===== src/rtl/local_branch_predictor_pkg.sv =====
// Shared types for the local branch predictor: 2-bit counter states and the history snapshot type.
package lbp_types;

  localparam int unsigned LBP_HIST_BITS    = 4;
  localparam int unsigned LBP_LHT_IDX_BITS = 5;

  typedef enum logic [1:0] {
    SNT = 2'b00,
    WNT = 2'b01,
    WT  = 2'b10,
    ST  = 2'b11
  } lbp_ctr_t;

  typedef logic [LBP_HIST_BITS-1:0] lbp_hist_t;

  localparam lbp_ctr_t LBP_CTR_RESET = WNT;

endpackage


===== src/rtl/local_branch_predictor_pht.sv =====
// Pattern history table: 2**HIST_BITS saturating 2-bit counters.
// One combinational read port for IF and one write port for EX.
module lbp_pht
  import lbp_types::*;
#(
  parameter int unsigned HIST_BITS = LBP_HIST_BITS
) (
  input  logic                 clk,
  input  logic                 rst,
  input  logic [HIST_BITS-1:0] rd_idx_i,
  output lbp_ctr_t             rd_ctr_o,
  input  logic                 wr_en_i,
  input  logic [HIST_BITS-1:0] wr_idx_i,
  input  logic                 wr_taken_i
);

  localparam int unsigned ENTRIES = 2 ** HIST_BITS;

  lbp_ctr_t pht_q [ENTRIES];
  lbp_ctr_t ctr_cur;
  lbp_ctr_t ctr_d;

  assign ctr_cur = pht_q[wr_idx_i];

  always_comb begin
    ctr_d = ctr_cur;
    unique case (ctr_cur)
      SNT: ctr_d = wr_taken_i ? WNT : SNT;
      WNT: ctr_d = wr_taken_i ? WT  : SNT;
      WT:  ctr_d = wr_taken_i ? ST  : WNT;
      ST:  ctr_d = wr_taken_i ? ST  : WT;
      default: ctr_d = LBP_CTR_RESET;
    endcase
  end

  always_ff @(posedge clk or posedge rst) begin
    if (rst) begin
      for (int unsigned i = 0; i < ENTRIES; i++) begin
        pht_q[i[HIST_BITS-1:0]] <= LBP_CTR_RESET;
      end
    end else if (wr_en_i) begin
      pht_q[wr_idx_i] <= ctr_d;
    end
  end

  assign rd_ctr_o = pht_q[rd_idx_i];

endmodule


===== src/rtl/local_branch_predictor.sv =====
// Two-level local branch predictor: per-PC history table (LHT) feeding a shared PHT.
// Optional perf counters enabled by defining LBP_PERF_COUNTERS_EN.
module local_branch_predictor
  import lbp_types::*;
#(
  parameter int unsigned LHT_IDX_BITS = LBP_LHT_IDX_BITS,
  parameter int unsigned HIST_BITS    = LBP_HIST_BITS
) (
  input  logic                 clk,
  input  logic                 rst,
  input  logic                 if_valid,
  input  logic [31:0]          if_pc,
  output logic                 pred_taken,
  output logic [HIST_BITS-1:0] pred_hist,
  input  logic                 ex_update,
  input  logic [31:0]          ex_pc,
  input  logic                 ex_br_en,
  input  logic                 ex_pred,
  input  logic [HIST_BITS-1:0] ex_hist,
  output logic                 mispredict
`ifdef LBP_PERF_COUNTERS_EN
  ,
  output logic [31:0]          perf_branches,
  output logic [31:0]          perf_mispredicts
`endif
);

  localparam int unsigned LHT_ENTRIES = 2 ** LHT_IDX_BITS;

  logic [HIST_BITS-1:0]    lht_q [LHT_ENTRIES];
  logic [HIST_BITS-1:0]    lht_d;
  logic [LHT_IDX_BITS-1:0] if_idx;
  logic [LHT_IDX_BITS-1:0] ex_idx;
  lbp_ctr_t                pht_rd_ctr;
  logic                    unused_pc_bits;

  assign if_idx = if_pc[LHT_IDX_BITS+1:2];
  assign ex_idx = ex_pc[LHT_IDX_BITS+1:2];

  assign unused_pc_bits = ^{if_pc[31:LHT_IDX_BITS+2], if_pc[1:0],
                            ex_pc[31:LHT_IDX_BITS+2], ex_pc[1:0]};

  // Reads come straight from registered state, so a same-cycle update is not bypassed.
  assign pred_hist  = lht_q[if_idx];
  assign pred_taken = if_valid & pht_rd_ctr[1];
  assign mispredict = ex_update & (ex_br_en ^ ex_pred);

  assign lht_d = {lht_q[ex_idx][HIST_BITS-2:0], ex_br_en};

  always_ff @(posedge clk or posedge rst) begin
    if (rst) begin
      for (int unsigned i = 0; i < LHT_ENTRIES; i++) begin
        lht_q[i[LHT_IDX_BITS-1:0]] <= '0;
      end
    end else if (ex_update) begin
      lht_q[ex_idx] <= lht_d;
    end
  end

  // The PHT trains on the snapshot carried from IF, not the current LHT contents.
  lbp_pht #(
    .HIST_BITS (HIST_BITS)
  ) u_pht (
    .clk        (clk),
    .rst        (rst),
    .rd_idx_i   (pred_hist),
    .rd_ctr_o   (pht_rd_ctr),
    .wr_en_i    (ex_update),
    .wr_idx_i   (ex_hist),
    .wr_taken_i (ex_br_en)
  );

`ifdef LBP_PERF_COUNTERS_EN
  logic [31:0] perf_branches_q, perf_branches_d;
  logic [31:0] perf_mispredicts_q, perf_mispredicts_d;

  always_comb begin
    perf_branches_d    = perf_branches_q;
    perf_mispredicts_d = perf_mispredicts_q;
    if (ex_update && (perf_branches_q != '1)) begin
      perf_branches_d = perf_branches_q + 32'd1;
    end
    if (mispredict && (perf_mispredicts_q != '1)) begin
      perf_mispredicts_d = perf_mispredicts_q + 32'd1;
    end
  end

  always_ff @(posedge clk or posedge rst) begin
    if (rst) begin
      perf_branches_q    <= '0;
      perf_mispredicts_q <= '0;
    end else begin
      perf_branches_q    <= perf_branches_d;
      perf_mispredicts_q <= perf_mispredicts_d;
    end
  end

  assign perf_branches    = perf_branches_q;
  assign perf_mispredicts = perf_mispredicts_q;
`endif

endmodule


===== config.mk =====
export PLATFORM = asap7
export DESIGN_NAME = local_branch_predictor
export DESIGN_NICKNAME = d
export VERILOG_FILES = /design/src/rtl/local_branch_predictor_pkg.sv /design/src/rtl/local_branch_predictor_pht.sv /design/src/rtl/local_branch_predictor.sv
export SDC_FILE = /design/constraint.sdc
export NUM_CORES = 1
export LEC_CHECK = 0
export BUFFER_PORTS_ARGS = -buffer_cell BUFx4_ASAP7_75t_R
export CAP_MARGIN = 40
export CORE_MARGIN = 2
export CORE_UTILIZATION = 55
export CORNER = BC
export CTS_BUF_LIST = BUFx8_ASAP7_75t_R
export DETAILED_ROUTE_END_ITERATION = 6
export MAX_ROUTING_LAYER = M5
export PLACE_DENSITY = 0.76
export SYNTH_ARGS = -nofsm -noshare
export SYNTH_HDL_FRONTEND = slang
export SYNTH_SLANG_ARGS = --single-unit

===== constraint.sdc =====
# times in ps, capacitances in fF
create_clock -name clk -period 1020 [get_ports clk]
set_input_delay 102 -clock clk [delete_from_list [all_inputs] [get_ports clk]]
set_output_delay 102 -clock clk [all_outputs]
set_load 2 [all_outputs]

==> impl_summary.log, run 1 <==
INFO  metric status = completed
INFO  metric startpoint = if_pc[3]
INFO  metric synthFlopType = DFFASRHQNx1_ASAP7_75t_R
INFO  metric leakage = 80.8 nW
INFO  metric dr.pass1.iters = 6
INFO  metric fp.dieW = 20.4 µm
INFO  metric holdWs = 49.5 ps
INFO  metric postCtsSetupBuffers = 0
INFO  metric cts.hold.buffers_added = 0
INFO  metric m2_wire_length = 1.20 mm
INFO  metric timing.rr.end = lht_q[99]
INFO  metric timing.reg2reg.worst_path_depth = 7
INFO  metric critPathCaptureType = output pin
INFO  metric routed_wirelength = 3.31 mm
INFO  metric antenna-diode-count = 0
INFO  metric postSynthRegisterBits = 160
INFO  metric drive_gt1_share = 29.9%
INFO  metric via_count_of_the_first_global_routing_pass = 9605
INFO  metric gp_routability_congestion = 0.618
INFO  metric grt_pass1_wl = 5.10 mm
INFO  metric cts_resized = 0
INFO  metric layoutNonFillerInstCount = 1390
INFO  metric route.detailed.vias_per_inst = 7.90
INFO  metric rsz0062_at_grt = no
INFO  metric detailroute.wirelength.m4 = 413 µm
INFO  metric m3WireLength = 1.64 mm
INFO  metric timing.final.setup_violations = 0
INFO  metric crit_required = 918 ps
INFO  metric p_sw = 0.281 mW
INFO  metric die-height = 20.4 µm
INFO  metric synth_common_cells = 194 x NAND2x1_ASAP7_75t_R, 166 x OA21x2_ASAP7_75t_R, 160 x DFFASRHQNx1_ASAP7_75t_R
INFO  metric syn-instance-count = 1134
INFO  metric final-hold-violation-count = 0
INFO  metric numPortBuffers = 25
INFO  metric synthesis_warning_total = 1
INFO  metric ioPinCount = 80
INFO  metric synth_largest_area_cell = DFFASRHQNx1_ASAP7_75t_R
INFO  metric yosysSeqAreaShare = 41.2%
INFO  metric timing.slew.headroom = 25.5%
INFO  metric ctsLongestPathBuffers = 2
INFO  metric die_area = 415 µm²
INFO  metric drv_slew = 0
INFO  metric fmax = 1750 MHz
INFO  metric synth_largest_type_area_fraction = 41.2%
INFO  metric critPathKind = in2out
INFO  metric clk-insertion-delay-late = 54 ps
INFO  metric syn_area_per_cell = 0.130 µm²
INFO  metric synth.cell_area = 147 µm²
INFO  metric cts-root-buf = BUFx8_ASAP7_75t_R
INFO  metric finalClockSkew = 8.77 ps
INFO  metric cap_violations = 0
INFO  metric share_of_power_burned_in_combinational_logic = 36.0%
INFO  metric timing.critical_path.to = pred_taken
INFO  metric postSynth.asyncResetShare = 100%
INFO  metric drtIter0Drc = 325
INFO  metric power.share.switching = 33.0%
INFO  metric power.density = 5290 nW/µm²
INFO  metric sequentialPowerShare = 41.5%
INFO  metric placeableCoreArea = 264 µm²
INFO  metric synth.lib_cells_used.distinct = 28
INFO  metric cts.reportedPaths.clkPinSlew = 14 ps
INFO  metric ff2ff_setup_slack = 741 ps
INFO  metric post-dp-hpwl = 2.11 mm
INFO  metric hold_path.class = reg2reg
INFO  metric top_layer = M5
INFO  metric num_rows = 60
INFO  metric post_drt_wl_per_cell = 2.38 µm
INFO  metric finalCritPeriodShare = 56.1%
INFO  metric num_vias = 11000
INFO  metric groute.usage.overall = 12.4%
INFO  metric pwr-share-clk = 22.6%
INFO  metric tritoncts.num_buffers = 17
INFO  metric totalPowerFinal = 0.850 mW
INFO  metric post_synth_main_area_contributors = DFFASRHQNx1_ASAP7_75t_R 41%, NAND2x1_ASAP7_75t_R 12%, OA21x2_ASAP7_75t_R 12%
INFO  metric most_frequent_cell_after_synthesis = NAND2x1_ASAP7_75t_R
INFO  metric finish.net_count = 1332
INFO  metric finalWorstPathRequiredPeriod = 572 ps
INFO  metric power_report.internal_total = 0.569 mW
INFO  metric worstPathArrival = 470 ps
INFO  metric drtAntennaViolNets = 0
INFO  metric grt_max_degree = 100
INFO  metric grt.overflow.total = 0
INFO  metric fin_tns_setup = 0 ps
INFO  metric syn_to_final_growth = 9.10%
INFO  metric timing_worst_slew_pin_value = 238 ps
INFO  metric cp_max_fo = 29
INFO  metric numPlacedInstances = 1359
INFO  metric drt_drc_violations_left = 0
INFO  metric clock_tree_from_tritoncts = done
INFO  metric ir_worst_vdd = 2.19 mV
INFO  metric reg2reg_from = lht_q[50]
INFO  metric cts.sink_count = 160
INFO  metric startpoint_type = input port
INFO  metric initial_utilization = 55.7%
INFO  metric cts_htree_levels = 4
==> layout make-up <==
cell class                      count  area (µm²)
Fill cell                        1425         104
Multi-Input combinational cell    768        74.7
Sequential cell                   160        60.7
Tie cell                          160        7.00
Inverter                          116        5.13
Timing Repair Buffer               35        4.77
Clock buffer                       20        3.50
Tap cell                          120        3.50
Clock inverter                     11        1.39
==> critical path, cell delays in order <==
cell and delay [ps]:
BUFx4_ASAP7_75t_R 30, INVx1_ASAP7_75t_R 71, OA211x2_ASAP7_75t_R 61, OR3x1_ASAP7_75t_R 26, AO33x2_ASAP7_75t_R 31, AOI221x1_ASAP7_75t_R 32
INVx3_ASAP7_75t_R 14, OA211x2_ASAP7_75t_R 29, OR3x1_ASAP7_75t_R 20, AO32x1_ASAP7_75t_R 21, BUFx4_ASAP7_75t_R 20
==> layer usage <==
layer	up-vias	GRT usage, %
M6	0	-
M3	830	19.2
M4	41	1.81
M7	-	-
M1	3979	-
M5	0	1.39
M2	6136	23.9
==> worst min-delay path by stage <==
stage               startpoint         endpoint  cells after the start
6_report       u_pht.pht_q[18]  u_pht.pht_q[18]                      2
5_1_grt        u_pht.pht_q[18]  u_pht.pht_q[18]                      2
4_1_cts        u_pht.pht_q[18]  u_pht.pht_q[18]                      2
3_5_place_dp   u_pht.pht_q[26]  u_pht.pht_q[26]                      2
3_3_place_gp   u_pht.pht_q[18]  u_pht.pht_q[18]                      2
2_1_floorplan   u_pht.pht_q[2]   u_pht.pht_q[2]                      2
==> power by group through the flow <==
stage | Sequential (mW) | Clock, mW | Combinational [mW]
after floorplan | 0.355 | 0 | 0.272
after CTS | 0.353 | 0.191 | 0.303
after global routing | 0.356 | 0.199 | 0.318
after global placement | 0.357 | 0 | 0.294
final | 0.353 | 0.192 | 0.306
after detailed placement | 0.357 | 0 | 0.302
==> kinds of logic (layout without fill, tap and decap cells) <==
family / count (synthesis) / in the layout / share of synthesized area (%)
other cells: 1 / 160 / 0.0297
simple gates: 331 / 331 / 19.9
buf+inv: 205 / 182 / 8.04
xor+xnor: 1 / 1 / 0.109
fa+ha+maj: 2 / 2 / 0.178
compound gates: 434 / 434 / 30.5
flops: 160 / 160 / 41.2
==> through the flow <==
step                worst slack, ps  utilization (%)  area, µm²
finish                          448             60.8        161
global route                    442             60.8        161
CTS                             457             60.8        161
detailed placement              457             58.9        156
global placement                457             58.2        154
floorplan                       486                -        154
==> cell usage in the layout (no fill, tap or decap), types with 2 or more instances in the layout <==
cell	n
AND2x2_ASAP7_75t_R	16
AND3x1_ASAP7_75t_R	26
AND4x1_ASAP7_75t_R	8
AO21x1_ASAP7_75t_R	130
AO33x2_ASAP7_75t_R	4
AOI211x1_ASAP7_75t_R	2
AOI221x1_ASAP7_75t_R	2
BUFx12_ASAP7_75t_R	2
BUFx16f_ASAP7_75t_R	3
BUFx3_ASAP7_75t_R	2
BUFx4_ASAP7_75t_R	25
BUFx8_ASAP7_75t_R	20
CKINVDCx5p33_ASAP7_75t_R	2
DFFASRHQNx1_ASAP7_75t_R	160
INVx1_ASAP7_75t_R	115
INVx3_ASAP7_75t_R	5
INVx4_ASAP7_75t_R	2
INVx5_ASAP7_75t_R	3
MAJx2_ASAP7_75t_R	2
NAND2x1_ASAP7_75t_R	194
NOR2x1_ASAP7_75t_R	36
OA211x2_ASAP7_75t_R	120
OA21x2_ASAP7_75t_R	166
OA22x2_ASAP7_75t_R	4
OAI21x1_ASAP7_75t_R	5
OR3x1_ASAP7_75t_R	41
OR4x1_ASAP7_75t_R	6
OR5x1_ASAP7_75t_R	3
TIEHIx1_ASAP7_75t_R	160
==> state kept, by name, indices dropped and copies added, names as in the netlist <==
name         count
u_pht.pht_q     32
lht_q          128
No activity file was read; power rests on OpenSTA's default activity.
==> run 2: changes to the inputs <==
Settings changed: ABC_AREA set to 1, PLACE_DENSITY 0.76 to 0.78.
Clock period 1020 ps to 505 ps, I/O delays scaled along.
==> impl_summary.log, run 2 <==
INFO  metric status = completed
INFO  metric synth.lib_cells_used.distinct = 33 (+18%)
INFO  metric m3WireLength = 1.74 mm (+5.9%)
INFO  metric m2_usage = 22.4% (-1.6 points)
INFO  metric numPortBuffers = 25 (unchanged)
INFO  metric synth_largest_type_area_fraction = 40.1% (-1.1 points)
INFO  metric synthesis_warning_total = 1 (unchanged)
INFO  metric yosysSeqAreaShare = 40.1% (-1.1 points)
INFO  metric ioPinCount = 80 (unchanged)
INFO  metric antenna-diode-count = 0 (unchanged)
INFO  metric tritoncts.num_buffers = 17 (unchanged)
INFO  metric synth_largest_area_cell = DFFASRHQNx1_ASAP7_75t_R
INFO  metric route.detailed.vias_per_inst = 7.42 (-6.1%)
INFO  metric synth_common_cells = 195 x AO21x1_ASAP7_75t_R, 186 x INVx1_ASAP7_75t_R, 164 x NOR2x1_ASAP7_75t_R
INFO  metric layout.cells.most_common = AO21x1_ASAP7_75t_R
INFO  metric die-height = 20.6 µm (+1.1%)
INFO  metric routed_wirelength = 3.36 mm (+1.5%)
INFO  metric cts.sink_count = 160 (unchanged)
INFO  metric synth_comb_area_leader = compound AO/OA/AOI/OAI gates
INFO  metric cts_resized = 0 (unchanged)
INFO  metric ctsLongestPathBuffers = 2 (unchanged)
INFO  metric crit_path_max_incr_delay = 42 ps (-29 ps)
INFO  metric drive_gt1_share = 12.0% (-18 points)
INFO  metric post-dp-hpwl = 2.26 mm (+7.2%)
INFO  metric drtAntennaViolNets = 0 (unchanged)
INFO  metric globalRoutem3Util = 20.1% (+0.94 points)
INFO  metric cts.reportedPaths.clkPinSlew = 18 ps (+4 ps)
INFO  metric rsz0062_at_grt = no
INFO  metric gp_routability_congestion = 0.651 (+5.3%)
INFO  metric slowest_stage = OAI21x1_ASAP7_75t_R
INFO  metric post_drt_wl_per_cell = 2.28 µm (-4.4%)
INFO  metric most_frequent_cell_after_synthesis = AO21x1_ASAP7_75t_R
INFO  metric multi_input_area = 76.2 µm² (+2.0%)
INFO  metric groute.layer.m4.usage = 1.72% (-0.092 points)
INFO  metric m2_wire_length = 1.17 mm (-2.7%)
INFO  metric worstPathArrival = 358 ps (-112 ps)
INFO  metric postSynth.asyncResetShare = 100% (unchanged)
INFO  metric placement.setup.worst_slack = 106 ps (-351 ps)
INFO  metric path_cells = BUFx4, INVx3, BUFx16f, NAND2x1, AOI21x1, OAI21x1, AOI21x1, OAI21x1, AOI21x1, OAI21x1, AOI21x1, OAI21x1, AOI21x1, BUFx4
INFO  metric dr.pass1.iters = 4 (-2)
INFO  metric grt_max_degree = 58 (-42%)
INFO  metric largest_register_ffs = 128 (unchanged)
INFO  metric crit_required = 455 ps (-464 ps)
INFO  metric layout_common_cells = 195 x AO21x1_ASAP7_75t_R, 186 x INVx1_ASAP7_75t_R, 164 x NOR2x1_ASAP7_75t_R, 160 x DFFASRHQNx1_ASAP7_75t_R, 160 x TIEHIx1_ASAP7_75t_R
INFO  metric timing_worst_slew_pin_value = 157 ps (-81.5 ps)
INFO  metric finish.net_count = 1416 (+6.3%)
INFO  metric syn_to_final_growth = 9.13% (about the same)
INFO  metric drtIter0Drc = 300 (-7.7%)
INFO  metric ff2ff_setup_slack = 252 ps (-489 ps)
INFO  metric synth-compound-area-share = 30.7% (+0.20 points)
INFO  metric post_synth_main_area_contributors = DFFASRHQNx1_ASAP7_75t_R 40%, AO21x1_ASAP7_75t_R 11%, NOR2x1_ASAP7_75t_R 9.5%
INFO  metric cts-root-buf = BUFx8_ASAP7_75t_R
INFO  metric grt.overflow.total = 0 (unchanged)
INFO  metric clk-insertion-delay-late = 52 ps (-2 ps)
INFO  metric final-hold-violation-count = 0 (unchanged)
INFO  metric fin_tns_setup = 0 ps (unchanged)
INFO  metric layout_top_registers = lht_q (128), u_pht.pht_q (32)
INFO  metric timing.reg2reg.worst_path_depth = 7 (unchanged)
INFO  metric cpMostUsedCell = AOI21x1_ASAP7_75t_R
INFO  metric hold_path.class = in2async
INFO  metric fmax = 2450 MHz
INFO  metric grt_pass1_wl = 5.16 mm (+1.3%)
INFO  metric num_rows = 60 (unchanged)
INFO  metric groute.usage.overall = 12.3% (-0.11 points)
INFO  metric cap_violations = 0 (unchanged)
INFO  metric power.density = 7720 nW/µm² (+46%)
INFO  metric critical_path.top_delay_family = compound AO/OA/AOI/OAI gates
INFO  metric synth.cell_area = 151 µm² (+2.8%)
INFO  metric fp.dieW = 20.6 µm (+1.1%)
INFO  metric finalClockSkew = 6.41 ps (-2.35 ps)
INFO  metric cp_num_buf_inv = 4 (unchanged)
INFO  metric post_synthesis_adder_cell_area_fraction = 0.173% (-0.0048 points)
INFO  metric timing.final.ws_setup = 97.0 ps (-351 ps)
INFO  metric timing.rr.end = lht_q[74]
INFO  metric num_vias = 10900 (-0.35%)
INFO  metric grt_busiest_layer = M2
INFO  metric postCtsSetupBuffers = 0 (unchanged)
INFO  metric synth_simple_gate_area_share = 19.5% (-0.47 points)
INFO  metric detailroute.wirelength.m4 = 405 µm (-1.9%)
INFO  metric critPathCaptureType = output pin
INFO  metric cts_htree_levels = 4 (unchanged)
INFO  metric cts.hold.buffers_added = 0 (unchanged)
INFO  metric startpoint_type = input port
INFO  metric drt_drc_violations_left = 0 (unchanged)
INFO  metric register_area = 60.7 µm² (unchanged)
INFO  metric leakage = 76.8 nW (-5.0%)
INFO  metric finalWorstPathRequiredPeriod = 408 ps
INFO  metric timing.slew.headroom = 51.0% (+25 points)
INFO  metric synthFlopType = DFFASRHQNx1_ASAP7_75t_R
INFO  metric die_area = 424 µm² (+2.2%)
INFO  metric timing.final.setup_violations = 0 (unchanged)
INFO  metric finalCritPeriodShare = 80.8%
INFO  metric cp.depth = 14 (+3)
INFO  metric clock_tree_from_tritoncts = done
INFO  metric top_register = lht_q
INFO  metric filler_cell_count = 1415 (-0.70%)
INFO  metric via_count_of_the_first_global_routing_pass = 9731 (+1.3%)
INFO  metric placeableCoreArea = 268 µm² (+1.3%)
INFO  metric syn_area_per_cell = 0.127 µm² (-2.3%)
INFO  metric cp_max_fo = 51 (+76%)
INFO  metric postSynthRegisterBits = 160 (unchanged)
INFO  metric ir_worst_vdd = 4.72 mV (+120%)
INFO  metric syn-instance-count = 1193 (+5.2%)
INFO  metric initial_utilization = 56.5% (+0.79 points)
INFO  metric drv_slew = 0 (unchanged)
INFO  metric reg2reg_from = lht_q[29]
INFO  metric critPathKind = in2out
INFO  metric synth_xor_xnor_area_share = 0% (-0.11 points)
run 2: changes by cell type in the layout (fill, tap and decap cells not counted), moves of 38 or more:
cell,before,now
AO21x1_ASAP7_75t_R,130,195
OA21x2_ASAP7_75t_R,166,48
NAND2x1_ASAP7_75t_R,194,60
AO22x1_ASAP7_75t_R,0,48
NOR2x1_ASAP7_75t_R,36,164
AOI21x1_ASAP7_75t_R,0,97
INVx1_ASAP7_75t_R,115,186
OR3x1_ASAP7_75t_R,41,3
OAI21x1_ASAP7_75t_R,5,48
OA211x2_ASAP7_75t_R,120,1
run 2: power breakdown:
| group | switching [mW] | total, mW | leakage, nW | internal [mW] |
|---|---|---|---|---|
| clock network | 0.212 | 0.386 | 3.74 | 0.174 |
| registers | 0.0458 | 0.504 | 17.4 | 0.458 |
| logic | 0.243 | 0.385 | 55.6 | 0.142 |
run 2: kinds of logic (layout without fill, tap and decap cells):
kind of cell,Yosys count,after routing
compound gates,445,445
simple gates,329,329
buf+inv,256,259
flops,160,160
fa+ha+maj,2,2
other cells,1,160
run 2: metal layers:
layer | share of wire, % | up-vias
M1 | - | 4055
M2 | 35 | 6064
M3 | 52 | 790
M4 | 12 | 39
M5 | 1.3 | 0
M6 | 0 | 0
M7 | 0 | -
run 2: how the worst max path moves through the flow:
stage                     end      from
3_3_place_gp       pred_taken  if_pc[2]
5_1_grt            pred_taken  if_pc[3]
3_5_place_dp       pred_taken  if_pc[3]
2_1_floorplan  u_pht.pht_q[0]       rst
6_report           pred_taken  if_pc[2]
4_1_cts            pred_taken  if_pc[3]
run 2: worst reg2reg max path, delay by kind of cell (launching register included):
kind	cells	stage delay [ps]
AND/OR/NAND/NOR	3	133
buffers and inverters	1	10
AO/OA/AOI/OAI	3	58
flip-flops	1	46
run 2: per-stage QoR:
step	cell area, µm²	hold WS, ps	util [%]	cells	power (mW)
after floorplan	158	37.2	-	1352	0.857
after global placement	159	38.6	59.5	1441	0.886
after detailed placement	160	39.4	59.7	1443	0.894
after CTS	165	11.6	61.7	1475	1.27
after global routing	165	10.1	61.7	1475	1.31
final	165	11.6	61.7	1475	1.27
run 2: cell type report:
class                      count  area share, %
clock buffer                  17           1.80
clock inverter                15           1.39
inverter                     194           5.25
multi-input combinational    776           46.1
sequential                   160           36.7
tap                          120           2.12
tie                          160           4.24
timing repair buffer          33           2.32
==> run 3: changes to the inputs <==
Settings changed: ABC_AREA 1 to 0.
Clock period 505 ps to 365 ps, I/O delays scaled along.
==> impl_summary.log, run 3 (synthesis results as in run 1) <==
INFO  metric cap_violations = 0 (unchanged)
INFO  metric placed_area = 157 µm² (-1.5%)
INFO  metric drt_drc_violations_left = 0 (unchanged)
INFO  metric layoutNonFillerInstCount = 1427 (-3.3%)
INFO  metric p_sw = 0.789 mW (+58%)
INFO  metric grt.overflow.total = 0 (unchanged)
INFO  metric numPortBuffers = 25 (unchanged)
INFO  metric finalCritPeriodShare = 98.6%
INFO  metric final-hold-violation-count = 0 (unchanged)
INFO  metric timing.final.setup_violations = 0 (unchanged)
INFO  metric via_count_of_the_first_global_routing_pass = 9650 (-0.83%)
INFO  metric reg2reg_from = lht_q[50]
INFO  metric cts.reportedPaths.clkPinSlew = 13 ps (-5 ps)
INFO  metric route.detailed.vias_per_inst = 7.83 (+5.5%)
INFO  metric layout.cells.most_common = NAND2x1_ASAP7_75t_R
INFO  metric power.density = 14600 nW/µm² (+89%)
INFO  metric rsz0062_at_grt = no
INFO  metric cts.sink_count = 160 (unchanged)
INFO  metric critPathKind = in2out
INFO  metric share_of_power_burned_in_combinational_logic = 36.3% (+6.1 points)
INFO  metric finish.net_count = 1369 (-3.3%)
INFO  metric cp_max_fo = 13 (-75%)
INFO  metric layout_common_cells = 194 x NAND2x1_ASAP7_75t_R, 166 x OA21x2_ASAP7_75t_R, 160 x DFFASRHQNx1_ASAP7_75t_R, 160 x TIEHIx1_ASAP7_75t_R, 130 x AO21x1_ASAP7_75t_R
INFO  metric fmax = 2780 MHz
INFO  metric num_rows = 60 (unchanged)
INFO  metric clk-insertion-delay-late = 52 ps (about the same)
INFO  metric drv_slew = 0 (unchanged)
INFO  metric syn_to_final_growth = 10.8%
INFO  metric grt_pass1_wl = 5.16 mm (-0.12%)
INFO  metric drive_gt1_share = 31.9% (+20 points)
INFO  metric die_area = 415 µm² (-2.2%)
INFO  metric cts-root-buf = BUFx8_ASAP7_75t_R
INFO  metric power.share.switching = 33.1% (-6.2 points)
INFO  metric post_drt_wl_per_cell = 2.36 µm (+3.6%)
INFO  metric top_register = lht_q
INFO  metric placeableCoreArea = 264 µm² (-1.3%)
INFO  metric timing.reg2reg.worst_path_depth = 7 (unchanged)
INFO  metric leakage = 82.5 nW (+7.5%)
INFO  metric timing.rr.end = lht_q[95]
INFO  metric ctsLongestPathBuffers = 2 (unchanged)
INFO  metric die-height = 20.4 µm (-1.1%)
INFO  metric groute.usage.overall = 12.6% (+0.30 points)
INFO  metric hold_path.class = in2async
INFO  metric ioPinCount = 80 (unchanged)
INFO  metric initial_utilization = 55.7% (-0.79 points)
INFO  metric finalWorstPathRequiredPeriod = 360 ps
INFO  metric antenna-diode-count = 0 (unchanged)
INFO  metric startpoint_type = input port
INFO  metric timing.slew.headroom = 53.4% (+2.4 points)
INFO  metric numPlacedInstances = 1386 (-4.0%)
INFO  metric clock_tree_from_tritoncts = done
INFO  metric sequentialPowerShare = 41.4% (+1.9 points)
INFO  metric ff2ff_setup_slack = 127 ps (-124 ps)
INFO  metric crit_required = 329 ps (-126 ps)
INFO  metric worstPathArrival = 324 ps (-34 ps)
INFO  metric layout_top_registers = lht_q (128), u_pht.pht_q (32)
INFO  metric grt_max_degree = 63 (+8.6%)
INFO  metric dr.pass1.iters = 4 (unchanged)
INFO  metric gp_routability_congestion = 0.646 (-0.78%)
INFO  metric final_design_area_no_fill = 163 µm² (-1.2%)
INFO  metric ir_worst_vdd = 5.95 mV (+26%)
INFO  metric totalPowerFinal = 2.39 mW (+87%)
INFO  metric status = completed
INFO  metric post-dp-hpwl = 2.26 mm (unchanged)
INFO  metric tritoncts.num_buffers = 17 (unchanged)
INFO  metric power_report.internal_total = 1.60 mW (+110%)
INFO  metric cts_htree_levels = 4 (unchanged)
INFO  metric largest_register_ffs = 128 (unchanged)
INFO  metric finalClockSkew = 6.70 ps (+0.287 ps)
INFO  metric drtIter0Drc = 364 (+21%)
INFO  metric pwr-share-clk = 22.3% (-8.0 points)
INFO  metric fp.dieW = 20.4 µm (-1.1%)
INFO  metric timing_worst_slew_pin_value = 149 ps (-7.67 ps)
INFO  metric num_vias = 11200 (+2.1%)
INFO  metric drtAntennaViolNets = 0 (unchanged)
INFO  metric critPathCaptureType = output pin
INFO  metric routed_wirelength = 3.37 mm (+0.27%)
INFO  metric fin_tns_setup = 0 ps (unchanged)
-- run 3: cell types whose count changed in the layout (fill, tap and decap cells not counted), sizes merged, moves of 80 or more --
cell	change
NAND2	+131
NOR2	-131
OA211	+119
OA21	+118
AOI21	-97
INV	-80
-- run 3: area by class of cell --
cell class | instances | area, µm²
Fill cell | 1417 | 101
Multi-Input combinational cell | 768 | 74.7
Sequential cell | 160 | 60.7
Timing Repair Buffer | 72 | 7.29
Tie cell | 160 | 7.00
Inverter | 116 | 5.13
Clock buffer | 20 | 3.50
Tap cell | 120 | 3.50
Clock inverter | 11 | 1.40
-- run 3: worst max-delay path, stage by stage --
cell and delay (ps):
BUFx4_ASAP7_75t_R 21, INVx1_ASAP7_75t_R 35, OA211x2_ASAP7_75t_R 42, OR3x1_ASAP7_75t_R 23
AO33x2_ASAP7_75t_R 45, OR3x1_ASAP7_75t_R 24, OA211x2_ASAP7_75t_R 27, OR3x1_ASAP7_75t_R 20
AO32x1_ASAP7_75t_R 21, BUFx4_ASAP7_75t_R 20
-- run 3: metrics by stage --
| step | worst slack [ps] | util [%] | hold WS (ps) |
|---|---|---|---|
| 2_1_floorplan | 68.0 | - | 46.1 |
| 3_3_place_gp | 7.97 | 59.5 | 48.4 |
| 3_5_place_dp | 6.70 | 59.6 | 48.2 |
| 4_1_cts | 0.711 | 61.5 | 11.8 |
| 5_1_grt | 0.476 | 61.8 | 10.9 |
| 6_report | 4.96 | 61.8 | 12.3 |
-- run 3: power groups by stage --
stage / clock network (mW) / registers [mW] / logic, mW
6_report: 0.531 / 0.987 / 0.867
5_1_grt: 0.552 / 0.995 / 0.901
4_1_cts: 0.533 / 0.987 / 0.849
3_5_place_dp: 0 / 1.00 / 0.847
3_3_place_gp: 0 / 0.999 / 0.835
2_1_floorplan: 0 / 0.988 / 0.761
-- run 3: worst max-delay path by stage --
stage	startpoint	slack, ps	to	cells past startpoint
2_1_floorplan	if_pc[2]	68	pred_taken	11
3_3_place_gp	if_pc[4]	8	pred_taken	10
3_5_place_dp	if_pc[4]	7	pred_taken	10
4_1_cts	lht_q[16]	0.7	pred_taken	9
5_1_grt	lht_q[16]	0.5	pred_taken	9
6_report	if_pc[4]	5	pred_taken	10
-- run 3: repair_timing --
item | 4_1_cts | 5_1_grt
setup endpoints to repair | 0 | 1
hold buffers | 1 | 0
gates resized for setup | 0 | 0
setup buffers | 0 | 9
hold endpoints to repair | 1 | 0
-- run 3: per-layer routing --
layer | vias to the layer above | wire, µm | track usage, %
M7 | - | 0 | -
M4 | 46 | 483 | 2.31
M5 | 0 | 51 | 1.34
M1 | 4053 | - | -
M3 | 883 | 1660 | 19.3
M2 | 6195 | 1170 | 24.2
M6 | 0 | 0 | -
